**src/rtl/dot_sequencer.sv**
```systemverilog
// dot_sequencer: buffers a vector of operand pairs, replays them into an
// external MAC one pair per cycle, and reports the dot product as the MAC
// accumulator value after the replay minus the value captured just before it.
// Real-valued ports use a signed fixed-point word of DATA_W bits. The
// sequencer only moves words and takes one difference, so the position of
// the binary point does not matter here. 0.0 is the all-zero word.
module dot_sequencer #(
  parameter int DEPTH  = 16,
  parameter int CNT_W  = $clog2(DEPTH) + 1,
  parameter int DATA_W = 32
) (
  input  logic                     clk,
  input  logic                     rst_n,
  input  logic                     in_valid,
  output logic                     in_ready,
  input  logic signed [DATA_W-1:0] in_a,
  input  logic signed [DATA_W-1:0] in_b,
  input  logic                     in_last,
  output logic signed [DATA_W-1:0] mac_a,
  output logic signed [DATA_W-1:0] mac_b,
  input  logic signed [DATA_W-1:0] acc_in,
  output logic                     res_valid,
  input  logic                     res_ready,
  output logic signed [DATA_W-1:0] res_data,
  output logic [CNT_W-1:0]         res_len,
  output logic                     res_trunc
);

  localparam int AW = $clog2(DEPTH);

  typedef enum logic [2:0] {
    S_IDLE,
    S_LOAD,
    S_BASE,
    S_ISSUE,
    S_DRAIN,
    S_RESULT
  } state_t;

  state_t                   state;
  logic [CNT_W-1:0]         count;
  logic [CNT_W-1:0]         idx;
  logic signed [DATA_W-1:0] base;
  logic signed [DATA_W-1:0] mem_a [DEPTH];
  logic signed [DATA_W-1:0] mem_b [DEPTH];
  logic                     beat;

  // The downstream accumulator may wrap. A modular difference still gives
  // the correct delta as long as the true sum fits in DATA_W.
  function automatic logic signed [DATA_W-1:0] acc_delta(
    input logic signed [DATA_W-1:0] now_val,
    input logic signed [DATA_W-1:0] start_val
  );
    acc_delta = now_val - start_val;
  endfunction

  assign beat = in_valid && in_ready;

  // Operand buffer: an accepted beat always lands in slot 'count'.
  always_ff @(posedge clk) begin
    if (beat) begin
      mem_a[count[AW-1:0]] <= in_a;
      mem_b[count[AW-1:0]] <= in_b;
    end
  end

  // Sequencer FSM. All outputs are registered. The MAC operands default to
  // 0.0, so the MAC accumulates nothing outside ISSUE.
  always_ff @(posedge clk or negedge rst_n) begin
    if (!rst_n) begin
      state     <= S_IDLE;
      in_ready  <= 1'b0;
      mac_a     <= '0;
      mac_b     <= '0;
      res_valid <= 1'b0;
      res_data  <= '0;
      res_len   <= '0;
      res_trunc <= 1'b0;
      count     <= '0;
      idx       <= '0;
      base      <= '0;
    end else begin
      mac_a <= '0;
      mac_b <= '0;
      case (state)
        S_IDLE: begin
          in_ready <= 1'b1;
          if (beat) begin
            count <= CNT_W'(1);
            if (in_last) begin
              state    <= S_BASE;
              in_ready <= 1'b0;
            end else begin
              state <= S_LOAD;
            end
          end
        end
        S_LOAD: begin
          if (beat) begin
            count <= count + CNT_W'(1);
            // A full buffer ends the vector. Without in_last, that is a truncation.
            if (in_last || (count == CNT_W'(DEPTH - 1))) begin
              state     <= S_BASE;
              in_ready  <= 1'b0;
              res_trunc <= !in_last;
            end
          end
        end
        S_BASE: begin
          // Snapshot the accumulator and present slot 0 for the first issue cycle.
          base  <= acc_in;
          mac_a <= mem_a[0];
          mac_b <= mem_b[0];
          idx   <= CNT_W'(1);
          state <= S_ISSUE;
        end
        S_ISSUE: begin
          // 'idx' is the slot to present next. Reaching 'count' means the
          // last pair is on the bus this cycle.
          if (idx == count) begin
            state <= S_DRAIN;
          end else begin
            mac_a <= mem_a[idx[AW-1:0]];
            mac_b <= mem_b[idx[AW-1:0]];
            idx   <= idx + CNT_W'(1);
          end
        end
        S_DRAIN: begin
          // The MAC has registered the final product, so acc_in now holds the full sum.
          res_data  <= acc_delta(acc_in, base);
          res_len   <= count;
          res_valid <= 1'b1;
          state     <= S_RESULT;
        end
        S_RESULT: begin
          if (res_ready) begin
            res_valid <= 1'b0;
            res_trunc <= 1'b0;
            count     <= '0;
            idx       <= '0;
            in_ready  <= 1'b1;
            state     <= S_IDLE;
          end
        end
        default: begin
          state    <= S_IDLE;
          in_ready <= 1'b0;
        end
      endcase
    end
  end

endmodule

```
**config.mk**
```make
export PLATFORM = asap7
export DESIGN_NAME = dot_sequencer
export DESIGN_NICKNAME = d
export VERILOG_FILES = /design/src/rtl/dot_sequencer.sv
export SDC_FILE = /design/constraint.sdc
export NUM_CORES = 2
export LEC_CHECK = 0
export BUFFER_PORTS_ARGS = -buffer_cell BUFx2_ASAP7_75t_R
export CAP_MARGIN = 0
export CORE_ASPECT_RATIO = 0.75
export CORE_MARGIN = 1
export CORE_UTILIZATION = 32
export CORNER = WC
export CTS_BUF_LIST = BUFx4_ASAP7_75t_R BUFx8_ASAP7_75t_R
export DETAILED_ROUTE_END_ITERATION = 8
export SYNTH_ARGS = -nofsm -noshare
export SYNTH_HDL_FRONTEND = slang
export SYNTH_SLANG_ARGS = --single-unit
```
**constraint.sdc**
```tcl
# times in ps, capacitances in fF
create_clock -name clk -period 945 [get_ports clk]
set_input_delay 47.25 -clock clk [delete_from_list [all_inputs] [get_ports clk]]
set_output_delay 47.25 -clock clk [all_outputs]
set_load 2 [all_outputs]
```
==> results.sh <==
export IMPL_status="finished, final reports clean"
export IMPL_pwr_share_clk_pct=21.6
export IMPL_crit_path_cell_trace="INVx1, AND2x2, AND4x1, BUFx3, NOR2x1, AO21x1, BUFx2"
export IMPL_cp_top_family="simple AND/OR/NAND/NOR gates"
export IMPL_start_util_pct=32.11
export IMPL_yosys_warnings=1
export IMPL_hold_end="mem_a[9][14]$_DFFE_PP_"
export IMPL_crit_slowest_cell="DFFASRHQNx1"
export IMPL_core_region_area_sq_um=2526
export IMPL_setup_viol=0
export IMPL_cts_setup_buffers=0
export IMPL_placedCellCount=6860
export IMPL_drt_iter0_markers=1406
export IMPL_num_vias=57580
export IMPL_grt_pass1_wl_um=29210
export IMPL_rr_worst_depth=7
export IMPL_rsz0062_at_grt="no"
export IMPL_dr_pass1_iters=4
export IMPL_grt_use_total_pct=8.380
export IMPL_p_sw_share_pct=31.76
export IMPL_synthFlopType="DFFHQNx1"
export IMPL_ir_drop_uv=2088
export IMPL_final_setup_tns_ps=0
export IMPL_gp_congestion=0.5479
export IMPL_fin_crit_sh_pct=76.86
export IMPL_layout_cells_most_common="AO21x1"
export IMPL_wl_m3_um=8998
export IMPL_syn_inst=6479
export IMPL_p_total_mw=4.713
export IMPL_wl_m4_um=1804
export IMPL_hpwl_um=11620
export IMPL_htree_levels=4
export IMPL_grt_max_degree=89
export IMPL_clk_path_buf_depth=3
export IMPL_synth_seq_cells=1173
export IMPL_antenna_left=0
export IMPL_cts_root_buf="BUFx8"
export IMPL_cap_violations=0
export IMPL_power_density_nw_per_um2=5338
export IMPL_rows=161
export IMPL_r2r_slack_ps=219
export IMPL_synthesis_area_sq_um=811.1
export IMPL_min_path_type="input port to register"
export IMPL_p_leak_nw=9952
export IMPL_area_growth_pct=8.849
export IMPL_slowest_delay_ps=148
export IMPL_drive_above_1_share_pct=25.03
export IMPL_clkTransAtPathRegs_ps=23
export IMPL_worstReg2RegEnd="mem_a[4][16]$_DFFE_PP_"
export IMPL_crit_arrival_ps=873
export IMPL_skew_ps=10.70
export IMPL_synthArstFlopShare_pct=12.70
export IMPL_finalHoldViolations=0
export IMPL_gr_total_overflow=0
export IMPL_critical_path_class="register to register"
export IMPL_min_from="in_a[14]"
export IMPL_yosysSeqAreaShare_pct=43.78
export IMPL_diodes=0
export IMPL_holdPathStages=4
export IMPL_cts_made_buffers=146
export IMPL_hold_buffers=379
export IMPL_wl_um=19840
export IMPL_finalWorstSetupSlack_ps=218.7
export IMPL_r2r_start="count[2]$_DFFE_PN0P_"
export IMPL_slew_limit_headroom_pct=11.14
export IMPL_die_area_sq_um=2742
export IMPL_switchingPower_mw=1.497
export IMPL_avgSynthCellArea_sq_um=0.1252
export IMPL_cts_tree="built"
export IMPL_crit_cells=7
export IMPL_final_cell_mix="AO21x1 (1,301), NOR2x1 (1,044), DFFHQNx1 (1,024)"
export IMPL_vias_per_cell=7.677
export IMPL_yosysUniqueCellTypes=43
export IMPL_nets=7004
export IMPL_fmax_ghz=1.377
export IMPL_num_io_pins=205
export IMPL_first_global_vias=50210
export IMPL_instances_no_fill=7501
export IMPL_period_minus_slack_ps=726.3
export IMPL_wl_per_cell_um=2.645
export IMPL_die_w_um=60.13
export IMPL_cp_num_buf_inv=3
export IMPL_clkSinkCount=1173
export IMPL_cp_required_ps=1092
export IMPL_dp_worst_setup_slack_ps=237.6
export IMPL_p_comb_share_pct=40.4
export IMPL_postLayoutCoreUtil_pct=34.96
export IMPL_seqPwrFrac_pct=37.9
export IMPL_worstPathMaxFanout=39
export IMPL_drv_slew=0
export IMPL_io_buffers=204
export IMPL_tightest_slew_ps=284.4
export IMPL_insertion_delay_ps=157
export IMPL_p_int_mw=3.206
export IMPL_cp_start_kind="register"
export IMPL_drt_m2_wl_um=8643
export IMPL_die_h_um=45.60
export IMPL_drc=0
export IMPL_end_kind="register"
[tightest hold or removal path: stages]
cell and delay [ps]:
BUFx2 25, BUFx2 28, BUFx2 48, AO21x1 42
[worst max-delay path by stage]
stage	startpoint	endpoint	slack, ps
CTS	count[2]$_DFFE_PN0P_	mem_a[4][16]$_DFFE_PP_	231
global route	count[2]$_DFFE_PN0P_	mem_a[4][16]$_DFFE_PP_	199
floorplan	base[0]$_DFFE_PN0P_	res_data[16]$_DFFE_PN0P_	425
detailed placement	idx[1]$_DFFE_PN0P_	mac_b[24]$_DFF_PN0_	238
global placement	idx[1]$_DFFE_PN0P_	mac_b[25]$_DFF_PN0_	241
finish	count[2]$_DFFE_PN0P_	mem_a[4][16]$_DFFE_PP_	219
[synthesized netlist by cell type, drive strengths merged (6+ instances only)]
master / instances / area (sq um)
AND2: 76 / 6.648
AND3: 142 / 12.47
AND4: 18 / 1.852
AO21: 1303 / 114.0
AO221: 10 / 1.473
AO32: 16 / 1.866
AOI21: 21 / 2.449
AOI211: 7 / 1.225
BUF: 564 / 42.17
DFFASRHQN: 149 / 56.48
DFFHQN: 1024 / 298.6
INV: 642 / 28.15
MAJ: 7 / 0.9185
NAND2: 499 / 43.65
NOR2: 1044 / 91.33
OA21: 83 / 8.471
OA211: 542 / 63.22
OAI21: 6 / 0.6998
OR2: 11 / 0.9623
OR3: 217 / 18.98
OR4: 10 / 1.021
XNOR2: 24 / 3.849
XOR2: 36 / 5.774
[state kept, by name, indices dropped and copies added, names as in the netlist]
register and flops:
mac_b 32, count 5, state 3, idx 5, res_len 5, res_trunc 1
res_valid 1, in_ready 1, mac_a 32, res_data 32, base 32, mem_b 512
mem_a 512
[routing by layer]
metal  part of all wire, %  GRT usage, %
M2                      44         21.88
M7                       0             0
M3                      45         15.91
M6                    0.11             0
M4                     9.1         1.975
M5                     1.9         1.250
[per-stage QoR]
step / hold WS (ps) / area [sq um]
4_1_cts: 0.2987 / 882.9
3_3_place_gp: 70.25 / 815.5
5_1_grt: 2.036 / 882.9
6_report: 16.70 / 882.9
2_1_floorplan: 19.00 / 817.6
3_5_place_dp: 71.48 / 815.5
[cell type report]
cell class | instances | area [sq um]
clock buffer | 240 | 37.40
timing repair buffer | 691 | 53.55
fill | 11800 | 1643
tap | 485 | 14.14
clock inverter | 22 | 2.231
multi-input combinational | 4099 | 385.7
tie | 149 | 6.517
sequential | 1173 | 355.1
inverter | 642 | 28.30
[power groups by stage]
| stage | logic (mW) | clock network (mW) | registers [mW] |
|---|---|---|---|
| after floorplan | 1.64 | 0 | 1.79 |
| after global placement | 1.84 | 0 | 1.83 |
| after detailed placement | 1.84 | 0 | 1.83 |
| after CTS | 1.90 | 1.03 | 1.79 |
| after global routing | 2.00 | 1.07 | 1.81 |
| final | 1.91 | 1.02 | 1.79 |
[cells by family after synthesis]
logic type                 count (synthesis)  synth area share [%]
DFF                                     1173                 43.78
xor gates and xnor gates                  60                 1.186
AOI/OAI and AO/OA                       2007                 24.29
adders and majority gates                  8                0.1384
and+or+nand+nor                         2024                 21.93
other                                      1              0.005393
buffers and inverters                   1206                 8.669
Note: power is estimated with default switching activity, not from simulation.
